### src/rtl/grf_wb_commit_pkg.sv
// ============================================================================
// Module : grf_wb_commit_pkg
// Brief  : Shared widths, register-zero constant and write-back entry type.
// Rev    : 1.0
// ============================================================================
`default_nettype none

package grf_wb_commit_pkg;

    localparam int              REG_AW   = 5;
    localparam int              XLEN_DEF = 32;
    localparam logic [REG_AW-1:0] REG_ZERO = 5'd0;

    typedef struct packed {
        logic [REG_AW-1:0]   addr;
        logic [XLEN_DEF-1:0] data;
        logic [XLEN_DEF-1:0] pc;
    } wb_entry_t;

    function automatic logic is_real_reg(input logic [REG_AW-1:0] a);
        return a != REG_ZERO;
    endfunction

endpackage

`default_nettype wire

### src/rtl/grf_wb_commit_if.sv
// ============================================================================
// Module : grf_wb_commit_if
// Brief  : Producer/decode/GRF-side signal bundle of the write-back commit unit.
// Rev    : 1.0
// ============================================================================
`default_nettype none

interface grf_wb_commit_if
    import grf_wb_commit_pkg::*;
#(
    parameter int XLEN = XLEN_DEF
) ();

    logic              pipe_we;
    logic [REG_AW-1:0] pipe_addr;
    logic [XLEN-1:0]   pipe_data;
    logic [XLEN-1:0]   pipe_pc;

    logic              md_alloc;
    logic [REG_AW-1:0] md_alloc_addr;
    logic              md_valid;
    logic              md_ready;
    logic [REG_AW-1:0] md_addr;
    logic [XLEN-1:0]   md_data;
    logic [XLEN-1:0]   md_pc;

    logic [REG_AW-1:0] rs_addr;
    logic [REG_AW-1:0] rt_addr;
    logic              rs_pending;
    logic              rt_pending;

    logic              grf_we;
    logic [REG_AW-1:0] grf_a3;
    logic [XLEN-1:0]   grf_wd;
    logic [XLEN-1:0]   grf_pc;

    modport master (
        output pipe_we, pipe_addr, pipe_data, pipe_pc,
        output md_alloc, md_alloc_addr, md_valid, md_addr, md_data, md_pc,
        output rs_addr, rt_addr,
        input  md_ready, rs_pending, rt_pending,
        input  grf_we, grf_a3, grf_wd, grf_pc
    );

    modport slave (
        input  pipe_we, pipe_addr, pipe_data, pipe_pc,
        input  md_alloc, md_alloc_addr, md_valid, md_addr, md_data, md_pc,
        input  rs_addr, rt_addr,
        output md_ready, rs_pending, rt_pending,
        output grf_we, grf_a3, grf_wd, grf_pc
    );

endinterface

`default_nettype wire

### src/rtl/grf_wb_commit_fifo.sv
// ============================================================================
// Module : grf_wb_fifo
// Brief  : DEPTH-entry FIFO of mul/div write-back entries, no bypass.
// Rev    : 1.0
// ============================================================================
`default_nettype none

module grf_wb_fifo #(
    parameter int DEPTH = 4,
    parameter int WIDTH = 69
) (
    input  wire logic             clk,
    input  wire logic             reset,
    input  wire logic             i_push,
    input  wire logic [WIDTH-1:0] i_din,
    input  wire logic             i_pop,
    output logic      [WIDTH-1:0] o_head,
    output logic                  o_full,
    output logic                  o_empty
);

    localparam int PW = $clog2(DEPTH);
    localparam int CW = $clog2(DEPTH + 1);

    logic [WIDTH-1:0] r_mem [DEPTH];
    logic [PW-1:0]    r_rd;
    logic [PW-1:0]    r_wr;
    logic [CW-1:0]    r_count;
    logic             w_push_ok;
    logic             w_pop_ok;

    assign o_full    = (r_count == CW'(DEPTH));
    assign o_empty   = (r_count == '0);
    assign w_push_ok = i_push && !o_full;
    assign w_pop_ok  = i_pop && !o_empty;
    assign o_head    = r_mem[r_rd];

    // Pointers wrap naturally because DEPTH is a power of two.
    always_ff @(posedge clk or posedge reset) begin
        if (reset) begin
            r_rd    <= '0;
            r_wr    <= '0;
            r_count <= '0;
        end else begin
            if (w_push_ok) r_wr <= r_wr + PW'(1);
            if (w_pop_ok)  r_rd <= r_rd + PW'(1);
            case ({w_push_ok, w_pop_ok})
                2'b10:   r_count <= r_count + CW'(1);
                2'b01:   r_count <= r_count - CW'(1);
                default: r_count <= r_count;
            endcase
        end
    end

    always_ff @(posedge clk) begin
        if (w_push_ok) r_mem[r_wr] <= i_din;
    end

endmodule

`default_nettype wire

### src/rtl/grf_wb_commit.sv
// ============================================================================
// Module : grf_wb_commit
// Brief  : Sole GRF write-port driver merging WB-stage and mul/div results,
//          with a pending-register scoreboard for decode hazard stalls.
// Rev    : 1.0
// ============================================================================
`default_nettype none

module grf_wb_commit
    import grf_wb_commit_pkg::*;
#(
    parameter int DEPTH = 4,
    parameter int XLEN  = XLEN_DEF
) (
    input  wire logic     clk,
    input  wire logic     reset,
    grf_wb_commit_if.slave bus
);

    localparam int EW = REG_AW + 2 * XLEN;

    logic [EW-1:0]     w_din;
    logic [EW-1:0]     w_head;
    logic [REG_AW-1:0] w_head_addr;
    logic [XLEN-1:0]   w_head_data;
    logic [XLEN-1:0]   w_head_pc;
    logic              w_full;
    logic              w_empty;
    logic              w_push;
    logic              w_pop;
    logic              w_pipe_commit;
    logic [31:0]       w_pending_nxt;

    logic              r_we;
    logic [REG_AW-1:0] r_a3;
    logic [XLEN-1:0]   r_wd;
    logic [XLEN-1:0]   r_pc;
    logic [31:0]       r_pending;

    assign w_din       = {bus.md_addr, bus.md_data, bus.md_pc};
    assign w_head_addr = w_head[EW-1 -: REG_AW];
    assign w_head_data = w_head[2*XLEN-1 -: XLEN];
    assign w_head_pc   = w_head[XLEN-1:0];

    // Pipe writes win; results to r0 are accepted but never queued.
    assign w_pipe_commit = bus.pipe_we && is_real_reg(bus.pipe_addr);
    assign w_pop         = !w_pipe_commit && !w_empty;
    assign w_push        = bus.md_valid && !w_full && is_real_reg(bus.md_addr);

    grf_wb_fifo #(
        .DEPTH (DEPTH),
        .WIDTH (EW)
    ) u_fifo (
        .clk     (clk),
        .reset   (reset),
        .i_push  (w_push),
        .i_din   (w_din),
        .i_pop   (w_pop),
        .o_head  (w_head),
        .o_full  (w_full),
        .o_empty (w_empty)
    );

    // Clear first, then set, so a same-edge alloc of the committing reg wins.
    always_comb begin
        w_pending_nxt = r_pending;
        if (w_pop) w_pending_nxt[w_head_addr] = 1'b0;
        if (bus.md_alloc && is_real_reg(bus.md_alloc_addr))
            w_pending_nxt[bus.md_alloc_addr] = 1'b1;
        w_pending_nxt[0] = 1'b0;
    end

    always_ff @(posedge clk or posedge reset) begin
        if (reset) begin
            r_we      <= 1'b0;
            r_a3      <= '0;
            r_wd      <= '0;
            r_pc      <= '0;
            r_pending <= '0;
        end else begin
            if (w_pipe_commit) begin
                r_we <= 1'b1;
                r_a3 <= bus.pipe_addr;
                r_wd <= bus.pipe_data;
                r_pc <= bus.pipe_pc;
            end else if (w_pop) begin
                r_we <= 1'b1;
                r_a3 <= w_head_addr;
                r_wd <= w_head_data;
                r_pc <= w_head_pc;
            end else begin
                r_we <= 1'b0;
            end
            r_pending <= w_pending_nxt;
        end
    end

    assign bus.md_ready   = !w_full;
    assign bus.rs_pending = is_real_reg(bus.rs_addr) && r_pending[bus.rs_addr];
    assign bus.rt_pending = is_real_reg(bus.rt_addr) && r_pending[bus.rt_addr];
    assign bus.grf_we     = r_we;
    assign bus.grf_a3     = r_a3;
    assign bus.grf_wd     = r_wd;
    assign bus.grf_pc     = r_pc;

endmodule

`default_nettype wire

### src/flat_wrapper.sv
// flat-port wrapper written by rule: the top's interface ports become plain ports
module grf_wb_commit_flat import grf_wb_commit_pkg::*;
#(
    parameter int DEPTH = 4,
    parameter int XLEN  = XLEN_DEF
)
  (clk, reset, bus_pipe_we, bus_pipe_addr, bus_pipe_data, bus_pipe_pc, bus_md_alloc, bus_md_alloc_addr, bus_md_valid, bus_md_addr, bus_md_data, bus_md_pc, bus_rs_addr, bus_rt_addr, bus_md_ready, bus_rs_pending, bus_rt_pending, bus_grf_we, bus_grf_a3, bus_grf_wd, bus_grf_pc);
  grf_wb_commit_if #(.XLEN(XLEN)) bus_i ();
  input  wire logic clk;
  input  wire logic reset;
  input wire logic [$bits(bus_i.pipe_we)-1:0] bus_pipe_we;
  input wire logic [$bits(bus_i.pipe_addr)-1:0] bus_pipe_addr;
  input wire logic [$bits(bus_i.pipe_data)-1:0] bus_pipe_data;
  input wire logic [$bits(bus_i.pipe_pc)-1:0] bus_pipe_pc;
  input wire logic [$bits(bus_i.md_alloc)-1:0] bus_md_alloc;
  input wire logic [$bits(bus_i.md_alloc_addr)-1:0] bus_md_alloc_addr;
  input wire logic [$bits(bus_i.md_valid)-1:0] bus_md_valid;
  input wire logic [$bits(bus_i.md_addr)-1:0] bus_md_addr;
  input wire logic [$bits(bus_i.md_data)-1:0] bus_md_data;
  input wire logic [$bits(bus_i.md_pc)-1:0] bus_md_pc;
  input wire logic [$bits(bus_i.rs_addr)-1:0] bus_rs_addr;
  input wire logic [$bits(bus_i.rt_addr)-1:0] bus_rt_addr;
  output wire logic [$bits(bus_i.md_ready)-1:0] bus_md_ready;
  output wire logic [$bits(bus_i.rs_pending)-1:0] bus_rs_pending;
  output wire logic [$bits(bus_i.rt_pending)-1:0] bus_rt_pending;
  output wire logic [$bits(bus_i.grf_we)-1:0] bus_grf_we;
  output wire logic [$bits(bus_i.grf_a3)-1:0] bus_grf_a3;
  output wire logic [$bits(bus_i.grf_wd)-1:0] bus_grf_wd;
  output wire logic [$bits(bus_i.grf_pc)-1:0] bus_grf_pc;
  assign bus_i.pipe_we = bus_pipe_we;
  assign bus_i.pipe_addr = bus_pipe_addr;
  assign bus_i.pipe_data = bus_pipe_data;
  assign bus_i.pipe_pc = bus_pipe_pc;
  assign bus_i.md_alloc = bus_md_alloc;
  assign bus_i.md_alloc_addr = bus_md_alloc_addr;
  assign bus_i.md_valid = bus_md_valid;
  assign bus_i.md_addr = bus_md_addr;
  assign bus_i.md_data = bus_md_data;
  assign bus_i.md_pc = bus_md_pc;
  assign bus_i.rs_addr = bus_rs_addr;
  assign bus_i.rt_addr = bus_rt_addr;
  assign bus_md_ready = bus_i.md_ready;
  assign bus_rs_pending = bus_i.rs_pending;
  assign bus_rt_pending = bus_i.rt_pending;
  assign bus_grf_we = bus_i.grf_we;
  assign bus_grf_a3 = bus_i.grf_a3;
  assign bus_grf_wd = bus_i.grf_wd;
  assign bus_grf_pc = bus_i.grf_pc;
  grf_wb_commit #(.DEPTH(DEPTH), .XLEN(XLEN)) u_core (.clk(clk), .reset(reset), .bus(bus_i));
endmodule
### config.mk
export PLATFORM = ihp-sg13g2
export DESIGN_NAME = grf_wb_commit_flat
export DESIGN_NICKNAME = d
export VERILOG_FILES = /design/src/rtl/grf_wb_commit_pkg.sv /design/src/rtl/grf_wb_commit_if.sv /design/src/rtl/grf_wb_commit_fifo.sv /design/src/rtl/grf_wb_commit.sv /design/src/flat_wrapper.sv
export SDC_FILE = /design/constraint.sdc
export NUM_CORES = 1
export LEC_CHECK = 0
export BUFFER_PORTS_ARGS = -buffer_cell sg13g2_buf_2
export CELL_PAD_IN_SITES_DETAIL_PLACEMENT = 1
export CELL_PAD_IN_SITES_GLOBAL_PLACEMENT = 2
export CORE_MARGIN = 22
export CORE_UTILIZATION = 30
export CTS_BUF_LIST = sg13g2_buf_8
export DETAILED_ROUTE_END_ITERATION = 8
export PLACE_DENSITY_LB_ADDON = 0.1
export SYNTH_ARGS = -nofsm -noshare
export SYNTH_HDL_FRONTEND = slang
export SYNTH_SLANG_ARGS = --single-unit
### constraint.sdc
create_clock -name clk -period 5.35 [get_ports clk]
set_input_delay 1.07 -clock clk [delete_from_list [all_inputs] [get_ports clk]]
set_output_delay 1.07 -clock clk [all_outputs]
set_load 0.005 [all_outputs]
# Word level (Yosys, flattened, before mapping)
# Memory sizes are Yosys's and may differ from the RTL's.
# Index checks and enable logic that the tools add are counted.
# op_classes
addsub	4
order_cmp	6
eq_ne	3
n_mux	21
bitwise_logic	3
reduce_logical	22
# op_table
operator	count
$mux W32	6
$and A32 B32 Y32	1
$not A32 Y32	1
$or A32 B32 Y32	1
$reduce_bool A5 Y1	5
$lt A5 B6 Y1 const B	4
$logic_and A1 B1 Y1	11
$bmux W1 S5	2
$demux W1 S5	2
$ge A5 B1 Y1 const B	2
$mux W5	2
$mux W1	8
$pmux W3 S2	1
$add A2 B1 Y2 const B	2
$reduce_bool A2 Y1	2
$add A3 B1 Y3 const B	1
$eq A3 B3 Y1 const B	1
$logic_not A1 Y1	3
$logic_not A3 Y1	1
$sub A3 B1 Y3 const B	1
$eq A2 B1 Y1 const B	1
$eq A2 B2 Y1 const B	1
# word_totals
regBits	108
ramBits	276
output_inout_bits	73
elab_cells	68
n_memories	1
# mem_list
memory	depth	word_bits	rd	rd_clocked_by_memory_dff	wr	line_no	rtl
u_core.u_fifo.r_mem	4	69	1	0	1	grf_wb_commit_fifo.sv:25	logic [WIDTH-1:0] r_mem [DEPTH];

# Depth between registers and ports, before layout
# Gate-level depths: netlist (run 1).
# An unclocked memory read counts as a cell.
# logic_depth
ltp_word	10
mapped_depth	10
depth_no_buf	5

# Modules after synthesis
# A second synthesis (run 1) with hierarchy kept.
# unflattened
hier_cells	1352
area_unflattened_um2	32869.0
# by_module_without_submodules
mod	instances	cells_per_inst	area_each_um2	seq_area_each_um2
grf_wb_fifo	1	721	22874.1	13863.8
grf_wb_commit	1	631	9994.8	4947.9

# Worst setup path after synthesis (run 1)
# Ideal clock, no wire load.
# synth_path
path_kind	input to output
from	input bus_rt_addr[0]
to	output bus_rt_pending
t_arrival_ps	1860
setup_slack_ps	2420
cell_stages	6
n_path_buf	1
path_cell_list	buf_1 -> mux4_1 -> nor3_1 -> nor3_1 -> nand3_1 -> a221oi_1
# synth_via
elab_chain_cells	3
word_cells_on_any_way	4
# synth_lines
element	line_no	rtl
start: declaration	flat_wrapper.sv:22	input wire logic [$bits(bus_i.rt_addr)-1:0] bus_rt_addr;
$bmux W1 S5	grf_wb_commit.sv:100	assign bus.rt_pending = is_real_reg(bus.rt_addr) && r_pending[bus.rt_addr];
$mux W1 (not written as such)	grf_wb_commit.sv:100	
$logic_and A1 B1 Y1 (*)	grf_wb_commit.sv:100	
end: declaration	flat_wrapper.sv:25	output wire logic [$bits(bus_i.rt_pending)-1:0] bus_rt_pending;
# Mark *: on every way between the ends. The rest lies on a longest branch, timed or not. The select of a mux whose other input is x is not followed.

# Worst setup path in the final report (run 1)
# layout_path
from	input bus_rs_addr[1]
to	output bus_rs_pending
# layout_via
elab_chain_cells	3
word_cells_on_any_way	4
# layout_lines
element	line_no	rtl
start: declaration	flat_wrapper.sv:21	input wire logic [$bits(bus_i.rs_addr)-1:0] bus_rs_addr;
$bmux W1 S5	grf_wb_commit.sv:99	assign bus.rs_pending = is_real_reg(bus.rs_addr) && r_pending[bus.rs_addr];
$mux W1 (not written as such)	grf_wb_commit.sv:99	
$logic_and A1 B1 Y1 (*)	grf_wb_commit.sv:99	
end: declaration	flat_wrapper.sv:24	output wire logic [$bits(bus_i.rs_pending)-1:0] bus_rs_pending;
# Marks and branches as above.

==> metrics.yaml, run 1 <==
outcome:
  status: "finished clean"
route:
  drtPass1Iterations: 4
  drt_iter0_drc: 311
  num_vias: 11200
  route.detailed.drc: 0
  vias_per_cell: 5.85
  detail_route.wl_per_cell_um: 36.6
  wl_mm: 70.1
  ant_nets: 0
sta:
  setup_viol: 0
  setup_tns_ps: 0
  period_needed_ps: 3220
  slew_violations: 0
  finalCritPeriodShare_pct: 60.1
  clock.fmax_ghz: 0.311
  worst_slew_pin_slew_ps: 777
  rsz0062_at_grt: "false"
  fanout_violations: 0
  relSlewSlack_pct: 69.0
  skew_ps: 10.2
  hold_viol_final: 0
global_route:
  grt-ovfl-total: 0
  grtUsageTotal_pct: 6.54
  grt_pass1_vias: 13100
  grt_max_degree: 9
  grt_first_pass_wirelength_mm: 103
  antenna_found_initial: 0
power_and_ir_drop:
  ir_worst_vdd_mv: 11.1
  comb_power_share_pct: 29.7
  swShare_pct: 23.4
  p_switching_mw: 2.62
  powerDensity_nw_per_um2: 299
  p_clk_share_pct: 13.5
  leakage_nw: 4420
  p_seq_share_pct: 56.8
  p_int_mw: 8.59
floorplanning:
  start_util_pct: 30.4
  rows: 86
  die_area_um2: 139000
  die_w_um: 373
  n_tap_cell: 0
  num_io_pins: 231
  fp.dieH_um: 373
  core_region_area_um2: 107000
flow_run:
  drv_cap: 0
synth:
  synthSimpleGateAreaFrac_pct: 7.06
  synth_comb_area_leader: "multiplexers"
  yosysWarnings: 1
  synth_cell_types: 36
  synthesis.area_um2: 32500
  seq_area_frac_synth_pct: 58.0
  yosysMostFrequentCell: "dfrbpq_1"
  ys_seq_elements: 384
  syn-instance-count: 1327
  ys.flop_type: "dfrbpq_1"
  synth.largest_area_cell: "dfrbpq_1"
  netlist.area_leader.share_pct: 58.0
  synth_compound_gate_area_share_pct: 5.17
  synthXorXnorAreaFrac_pct: 0.268
  synthTopCellsByCount: "dfrbpq_1, mux2_1, nand2_1"
  syn_avg_cell_area_um2: 24.5
  synth_area_leaders: "dfrbpq_1, mux2_1, mux4_1"
  synth_mux_area_share_pct: 25.5
setup_path:
  cp-end-kind: "output port"
  crit_path_cell_trace: "buf_2 -> buf_1 -> mux4_1 -> nor3_1 -> or4_1 -> a221oi_1 -> buf_2"
  path_max_fanout: 8
  cp_slowest_cell: "buf_1"
  cpPeakStageDelay_ps: 260
  required_ps: 4280
  critPathTopFamily: "buffers and inverters"
  crit_top_cell: "buf_2"
  worst-setup-path-type: "primary input to output port"
  ff2ff_path_depth: 9
  worstPathArrival_ps: 2150
  reg2reg_to: "u_core.bus.grf_wd[2]"
  critPathLaunchType: "primary input"
  r2r-start: "u_core.u_fifo.r_rd[0]"
  crit_buf_inv: 3
  r2r_slack_ps: 2560
clocking:
  cts_tree: "built"
  cts_hold_buf: 0
  clock_sinks: 384
  post-cts-setup-buffer-count: 0
  clk_path_buf_depth: 3
  numCtsBuffers: 57
  h-tree-depth: 3
  ctsResizeCount: 0
  clock_latency_ps: 320
  root_buffer: "buf_8"
  path_clk_slew_ps: 30
final_layout:
  nets: 2078
  fin_cells: 1918
  syn_to_final_growth_pct: 15.7
  fin_util_pct: 35.1
  antennaDiodeCount: 0
  drive_gt1_share_pct: 15.8
min_path:
  min_from: "u_core.u_fifo.r_mem[3][66]"
  hold_end: "u_core.u_fifo.r_mem[3][66]"
  hp-class: "register to register"
  min_path_cells: 2
placed_design:
  dp_cells: 1861
  io_buffers: 230
  dp_hpwl_mm: 54.1
  gp_congestion: 0.513
[state kept, by name, indices dropped and copies added (netlist names)]
signal                 cells
u_core.bus.grf_wd         32
u_core.bus.grf_pc         32
u_core.u_fifo.r_rd         2
u_core.u_fifo.r_count      3
u_core.u_fifo.r_wr         2
u_core.bus.grf_we          1
u_core.r_pending          31
u_core.bus.grf_a3          5
u_core.u_fifo.r_mem      276
[logic make-up (layout without fill, tap and decap cells)]
family | after synthesis | count (layout)
xor gates and xnor gates | 6 | 6
muxes | 366 | 366
AOI/OAI and AO/OA | 182 | 182
buffers and inverters | 110 | 426
DFF | 384 | 384
other | 1 | 276
and+or+nand+nor | 278 | 278
[power by group through the flow]
stage | logic [mW] | clock network [mW] | registers (mW)
final | 3.33 | 1.52 | 6.37
after global routing | 3.69 | 1.67 | 6.51
after CTS | 3.43 | 1.56 | 6.40
after detailed placement | 3.41 | 0 | 6.44
after global placement | 3.39 | 0 | 6.43
after floorplan | 2.62 | 0 | 6.21
[worst register-to-register path: stages (launching register included)]
cell      delay (ps)
dfrbpq_1         210
buf_1            320
buf_1            420
buf_1            390
buf_1            360
buf_1            370
mux4_1           360
nor2b_1          100
a21oi_1           70
o21ai_1           60
[cell type report]
class	count	area [µm²]
clock buffer	57	1340
fill	7107	69300
inverter	14	76.2
multi-input combinational	832	12300
sequential	384	18800
tie	276	2000
timing repair buffer	355	2990
[through the flow]
stage	worst slack [ps]	area, µm²	hold WS (ps)	power [mW]
after global placement	2110	36200	281	9.82
after floorplan	2220	34500	262	8.84
after CTS	2120	37600	294	11.4
after detailed placement	2070	36200	284	9.85
final	2130	37600	293	11.2
after global routing	2070	37600	314	11.9
[how the worst max path moves through the flow]
stage                                       to  slack (ps)      startpoint  cells after the start
floorplan                 u_core.bus.grf_a3[0]        2220           reset                      1
global placement                bus_rs_pending        2110  bus_rs_addr[1]                      7
detailed placement  u_core.u_fifo.r_mem[0][61]        2070  bus_md_addr[4]                      9
CTS                             bus_rs_pending        2120  bus_rs_addr[1]                      7
global route                    bus_rs_pending        2070  bus_rs_addr[1]                      7
finish                          bus_rs_pending        2130  bus_rs_addr[1]                      7
[routing by layer]
layer / vias to the layer above / GRT usage (%) / wire, µm
Metal1: 6055 / - / -
Metal2: 5141 / 15.1 / 36200
Metal3: 25 / 11.4 / 33700
Metal4: 0 / 0.0122 / 197
Metal5: - / 0 / 0
[layout by cell type, fill, tap and decap left out, types with 3 or more instances in the layout]
master	n
nor2b_1	72
nand4_1	4
a22oi_1	3
xnor2_1	4
nor4_1	5
inv_1	14
mux4_1	81
nand3_1	3
buf_8	57
nand2_1	140
nand2b_1	7
tiehi	276
nor3_1	13
dfrbpq_1	384
and2_1	5
buf_1	125
buf_2	230
a221oi_1	4
o21ai_1	103
nor2_1	17
mux2_1	275
a21oi_1	72
mux2_2	10
No activity file was read; power rests on OpenSTA's default activity.
==> inputs of run 2 (changes only) <==
==> constraint.sdc (replaced) <==
create_clock -name clk -period 2.8 [get_ports clk]
set_input_delay 0.56 -clock clk [delete_from_list [all_inputs] [get_ports clk]]
set_output_delay 0.56 -clock clk [all_outputs]
set_load 0.005 [all_outputs]
==> metrics.yaml, run 2 (synthesis results as in run 1) <==
outcome:
  status: "finished clean"
power_and_ir_drop:
  p_int_mw: 16.7  # +94%
  p_clk_share_pct: 14.6  # +1.1 points
  ir_worst_vdd_mv: 8.20  # -26%
  comb_power_share_pct: 29.3  # -0.4 points
  leakage_nw: 4390  # -0.62%
  powerDensity_nw_per_um2: 571  # +91%
  p_switching_mw: 5.07  # +93%
  p_seq_share_pct: 56.1  # -0.7 points
  swShare_pct: 23.3  # -0.058 points
sta:
  finalCritPeriodShare_pct: 74.8
  rsz0062_at_grt: "false"
  clock.fmax_ghz: 0.477
  slew_violations: 0  # unchanged
  setup_tns_ps: 0  # unchanged
  setup_slack_ps: 705  # -1430 ps
  fanout_violations: 0  # unchanged
  period_needed_ps: 2090
  hold_viol_final: 0  # unchanged
  relSlewSlack_pct: 79.4  # +10 points
  worst_slew_pin_slew_ps: 516  # -261 ps
  setup_viol: 0  # unchanged
  skew_ps: 12.3  # +2.03 ps
route:
  route.detailed.drc: 0  # unchanged
  dr_wl_metal4_um: 178  # -9.6%
  drt_iter0_drc: 316  # +1.6%
  ant_nets: 0  # unchanged
  dr.max_layer_used: "Metal4"
  wl_mm: 70.2  # +0.15%
  drtPass1Iterations: 4  # unchanged
  detail_route.wl_per_cell_um: 35.9  # -1.8%
  num_vias: 11300  # +0.94%
  wl_metal2_mm: 36.4  # +0.60%
  vias_per_cell: 5.79  # -1.0%
  metal3_length_mm: 33.6  # -0.28%
clocking:
  cts_hold_buf: 0  # unchanged
  h-tree-depth: 3  # unchanged
  post-cts-setup-buffer-count: 0  # unchanged
  cts_tree: "built"
  path_clk_slew_ps: 30  # about the same
  clk_path_buf_depth: 3  # unchanged
  numCtsBuffers: 58  # +1.8%
  clock_latency_ps: 330  # about the same
  ctsResizeCount: 0  # unchanged
  clock_sinks: 384  # unchanged
  root_buffer: "buf_8"
placed_design:
  io_buffers: 230  # unchanged
  dp_slack_ps: 623  # -1440 ps
  dp_hpwl_mm: 54.6  # +0.90%
  gp_congestion: 0.514  # about the same
  placed_area_um2: 36500  # +0.68%
setup_path:
  crit_top_cell: "buf_2"
  worst-setup-path-type: "primary input to output port"
  critPathLaunchType: "primary input"
  cpPeakStageDelay_ps: 210  # -50 ps
  required_ps: 2240  # -2040 ps
  cp-end-kind: "output port"
  path_max_fanout: 8  # unchanged
  worstPathArrival_ps: 1530  # -620 ps
  ff2ff_path_depth: 7  # -2
  crit_path_cell_trace: "buf_2 -> buf_1 -> mux2_1 -> nor4_1 -> nor3_1 -> nand3_1 -> a221oi_1 -> buf_2"
  cp_slowest_cell: "buf_1"
floorplanning:
  die_area_um2: 139000  # unchanged
  n_tap_cell: 0  # unchanged
  core_region_area_um2: 107000  # unchanged
  num_io_pins: 231  # unchanged
  rows: 86  # unchanged
  fp.dieH_um: 373  # unchanged
  die_w_um: 373  # unchanged
  start_util_pct: 30.4  # unchanged
final_layout:
  largest_register_ffs: 276  # unchanged
  postLayoutCellArea_um2: 38000  # +1.2%
  final_cell_mix: "dfrbpq_1, tiehi, mux2_1"
  final_common_cell: "dfrbpq_1"
  syn_to_final_growth_pct: 17.1
  top_register: "u_core.u_fifo.r_mem"
  antennaDiodeCount: 0  # unchanged
  drive_gt1_share_pct: 17.2  # +1.4 points
  nets: 2106  # +1.3%
global_route:
  grt_max_degree: 9  # unchanged
  grtUsageTotal_pct: 6.58  # +0.038 points
  antenna_found_initial: 0  # unchanged
  grt-ovfl-total: 0  # unchanged
  grt_pass1_vias: 13400  # +2.4%
  grt_first_pass_wirelength_mm: 104  # +1.3%
min_path:
  min_path_cells: 2  # unchanged
  hp-class: "register to register"
flow_run:
  drv_cap: 0  # unchanged
==> run 2: worst paths after layout <==
path,startpoint,end,slack (ps)
setup / recovery,bus_rt_addr[1],bus_rt_pending,710
hold / removal,u_core.u_fifo.r_mem[3][66],u_core.u_fifo.r_mem[3][66],310
setup reg to reg,u_core.u_fifo.r_rd[0],u_core.bus.grf_wd[19],920
hold reg to reg,u_core.u_fifo.r_mem[3][66],u_core.u_fifo.r_mem[3][66],310
max in group asynchronous,reset,u_core.bus.grf_pc[13],1470
min in group asynchronous,reset,u_core.bus.grf_wd[20],790
==> run 2: cell type report <==
class                      instances  area [µm²]
clock buffer                      65        1530
clock inverter                     3        23.6
fill                            7122       68900
inverter                          14        76.2
multi-input combinational        832       12300
sequential                       384       18800
tie                              276        2000
timing repair buffer             382        3240
==> run 2: metrics by stage <==
stage | hold slack [ps] | std cells | util (%) | total power [mW]
final | 307 | 1956 | 35.6 | 21.7
after global routing | 323 | 1956 | 35.6 | 23.0
after CTS | 308 | 1956 | 35.6 | 22.1
after detailed placement | 298 | 1888 | 34.1 | 18.8
after global placement | 276 | 1888 | 34.1 | 18.8
after floorplan | 262 | 1602 | - | 16.9
==> run 2: power groups by stage <==
stage	Sequential [mW]	Clock (mW)	Combinational, mW
3_3_place_gp	12.3	0	6.48
6_report	12.2	3.17	6.38
3_5_place_dp	12.3	0	6.51
5_1_grt	12.4	3.48	7.06
4_1_cts	12.2	3.27	6.56
2_1_floorplan	11.9	0	5.01
==> run 2: worst max-delay path, delay by kind of cell <==
kind / cells / cell delay (ps)
buffers and inverters: 3 / 410
and+or+nand+nor: 3 / 240
muxes: 1 / 160
AOI/OAI and AO/OA: 1 / 160
==> run 2: layer usage <==
layer   vias to the layer above  GRT usage (%)
Metal1                     6125              -
Metal5                        -              0
Metal2                     5170           15.0
Metal3                       31           11.6
Metal4                        0              0
==> inputs of run 3 (changes only) <==
==> constraint.sdc (replaced) <==
create_clock -name clk -period 1.7 [get_ports clk]
set_input_delay 0.34 -clock clk [delete_from_list [all_inputs] [get_ports clk]]
set_output_delay 0.34 -clock clk [all_outputs]
set_load 0.005 [all_outputs]
==> metrics.yaml, run 3 (synthesis results as in run 1) <==
clocking:
  numCtsBuffers: 58  # unchanged
  path_clk_slew_ps: 30  # about the same
  root_buffer: "buf_8"
  cts_tree: "built"
  clock_latency_ps: 330  # about the same
  h-tree-depth: 3  # unchanged
  clock_sinks: 384  # unchanged
  clk_path_buf_depth: 3  # unchanged
setup_path:
  required_ps: 1360  # -880 ps
  crit_top_cell: "buf_2"
  worst-setup-path-type: "primary input to output port"
  critPathTopFamily: "buffers and inverters"
  crit_buf_inv: 3  # unchanged
  reg2reg_to: "u_core.bus.grf_pc[9]"
  path_max_fanout: 5  # -3
  crit_end: "bus_rs_pending"
  cpPeakStageDelay_ps: 210  # about the same
  critPathLaunchType: "primary input"
  crit_start: "bus_rs_addr[1]"
  critical_path_depth: 7  # -1
  r2r-start: "u_core.u_fifo.r_rd[0]"
  r2r_slack_ps: 200  # -720 ps
  ff2ff_path_depth: 6  # -1
  crit_path_cell_trace: "buf_2 -> buf_4 -> mux4_1 -> nor3_2 -> or4_1 -> a221oi_1 -> buf_2"
  worstPathArrival_ps: 1300  # -230 ps
  cp-end-kind: "output port"
  cp_slowest_cell: "a221oi_1"
final_layout:
  largest_register_ffs: 276  # unchanged
  final_cell_mix: "dfrbpq_1, tiehi, mux2_1"
  syn_to_final_growth_pct: 20.1
  nets: 2121  # +0.71%
  drive_gt1_share_pct: 20.5  # +3.3 points
  nFillCells: 7083  # -0.55%
  final_common_cell: "dfrbpq_1"
  antennaDiodeCount: 0  # unchanged
  postLayoutCellArea_um2: 39000  # +2.6%
  top_register: "u_core.u_fifo.r_mem"
  fin_util_pct: 36.5  # +0.91 points
global_route:
  grt_first_pass_wirelength_mm: 105  # +0.41%
  grt_pass1_vias: 13300  # -1.2%
  antenna_found_initial: 0  # unchanged
  grt-ovfl-total: 0  # unchanged
  grt_max_degree: 9  # unchanged
  grtUsageTotal_pct: 6.64  # +0.053 points
route:
  wl_mm: 71.0  # +1.1%
  route.detailed.drc: 0  # unchanged
  detail_route.wl_per_cell_um: 36.0  # +0.29%
  ant_nets: 0  # unchanged
  vias_per_cell: 5.74  # -0.93%
  num_vias: 11300  # -0.11%
  drt_iter0_drc: 271  # -14%
  drtPass1Iterations: 4  # unchanged
sta:
  fanout_violations: 0  # unchanged
  clock.fmax_ghz: 0.611
  skew_ps: 6.07  # -6.19 ps
  setup_slack_ps: 62.4  # -643 ps
  hold_viol_final: 0  # unchanged
  finalCritPeriodShare_pct: 96.3
  rsz0062_at_grt: "true"
  setup_viol: 0  # unchanged
  relSlewSlack_pct: 80.5  # +1.1 points
  slew_violations: 0  # unchanged
  period_needed_ps: 1640
  worst_slew_pin_slew_ps: 489  # -27.3 ps
outcome:
  status: "finished clean"
floorplanning:
  rows: 86  # unchanged
  fp.dieH_um: 373  # unchanged
  num_io_pins: 231  # unchanged
  n_tap_cell: 0  # unchanged
  core_region_area_um2: 107000  # unchanged
  die_area_um2: 139000  # unchanged
  die_w_um: 373  # unchanged
  start_util_pct: 30.4  # unchanged
flow_run:
  drv_cap: 0  # unchanged
placed_design:
  gp_congestion: 0.508  # -1.1%
  dp_hpwl_mm: 55.4  # +1.3%
  dp_slack_ps: 25.9  # -597 ps
  placed_area_um2: 37300  # +2.4%
  io_buffers: 230  # unchanged
power_and_ir_drop:
  powerDensity_nw_per_um2: 936  # +64%
  ir_worst_vdd_mv: 21.2  # +160%
  total_power_mw: 36.5  # +68%
  leakage_nw: 4350  # -1.0%
min_path:
  hp-class: "primary input to register"
-- run 3: cell types whose count changed in the layout (fill, tap and decap cells not counted), sizes merged --
| cell | before | now |
|---|---|---|
| inv | 17 | 18 |
| buf | 447 | 462 |
-- run 3: where the power goes --
| part | internal, mW | switching (mW) |
|---|---|---|
| Sequential | 18.4 | 1.66 |
| Clock | 2.82 | 2.39 |
| Combinational | 6.81 | 4.40 |
-- run 3: tightest hold or removal path, delay by kind of cell --
family	cells	cell delay [ps]
compound gates	1	40
buf+inv	1	60
simple gates	1	30
-- run 3: how the worst min path moves through the flow --
stage	start	endpoint	slack [ps]	cells after the start
after floorplan	u_core.u_fifo.r_mem[3][66]	u_core.u_fifo.r_mem[3][66]	260	2
after global placement	u_core.r_pending[1]	u_core.r_pending[1]	300	2
after detailed placement	u_core.r_pending[1]	u_core.r_pending[1]	300	2
after CTS	bus_pipe_pc[30]	u_core.bus.grf_pc[30]	110	3
after global routing	bus_pipe_data[14]	u_core.bus.grf_wd[14]	90	3
final	bus_pipe_data[14]	u_core.bus.grf_wd[14]	170	3
-- run 3: per-layer routing --
layer	up-vias	wire length (µm)	global-route usage, %	share of wire (%)
Metal1	6170	-	-	-
Metal2	5119	38300	15.7	54
Metal3	24	32600	11.3	46
Metal4	0	118	0	0.17
Metal5	-	0	0	0
-- run 3: final cells by class --
cell class | instances | area, µm² | share of cell area, %
Tie cell | 276 | 2000 | 5.14
Timing Repair Buffer | 397 | 4170 | 10.7
Sequential cell | 384 | 18800 | 48.3
Inverter | 14 | 78.0 | 0.200
Clock inverter | 4 | 29.0 | 0.0744
Clock buffer | 65 | 1530 | 3.93
Multi-Input combinational cell | 832 | 12300 | 31.7
-- run 3: repair_timing --
action | in CTS | in global routing
setup buffers | 4 | 3
resized for setup | 5 | 12
hold buffers | 0 | 0
endpoints found under the setup margin | 1 | 2
pin swaps | 1 | 4
-- run 3: stage by stage --
| stage | cells | hold WS, ps | setup TNS [ps] |
|---|---|---|---|
| final | 1972 | 168 | 0 |
| after global routing | 1972 | 89.5 | -88.9 |
| after CTS | 1969 | 113 | 0 |
| after detailed placement | 1896 | 302 | 0 |
| after global placement | 1896 | 296 | 0 |
| after floorplan | 1602 | 262 | 0 |
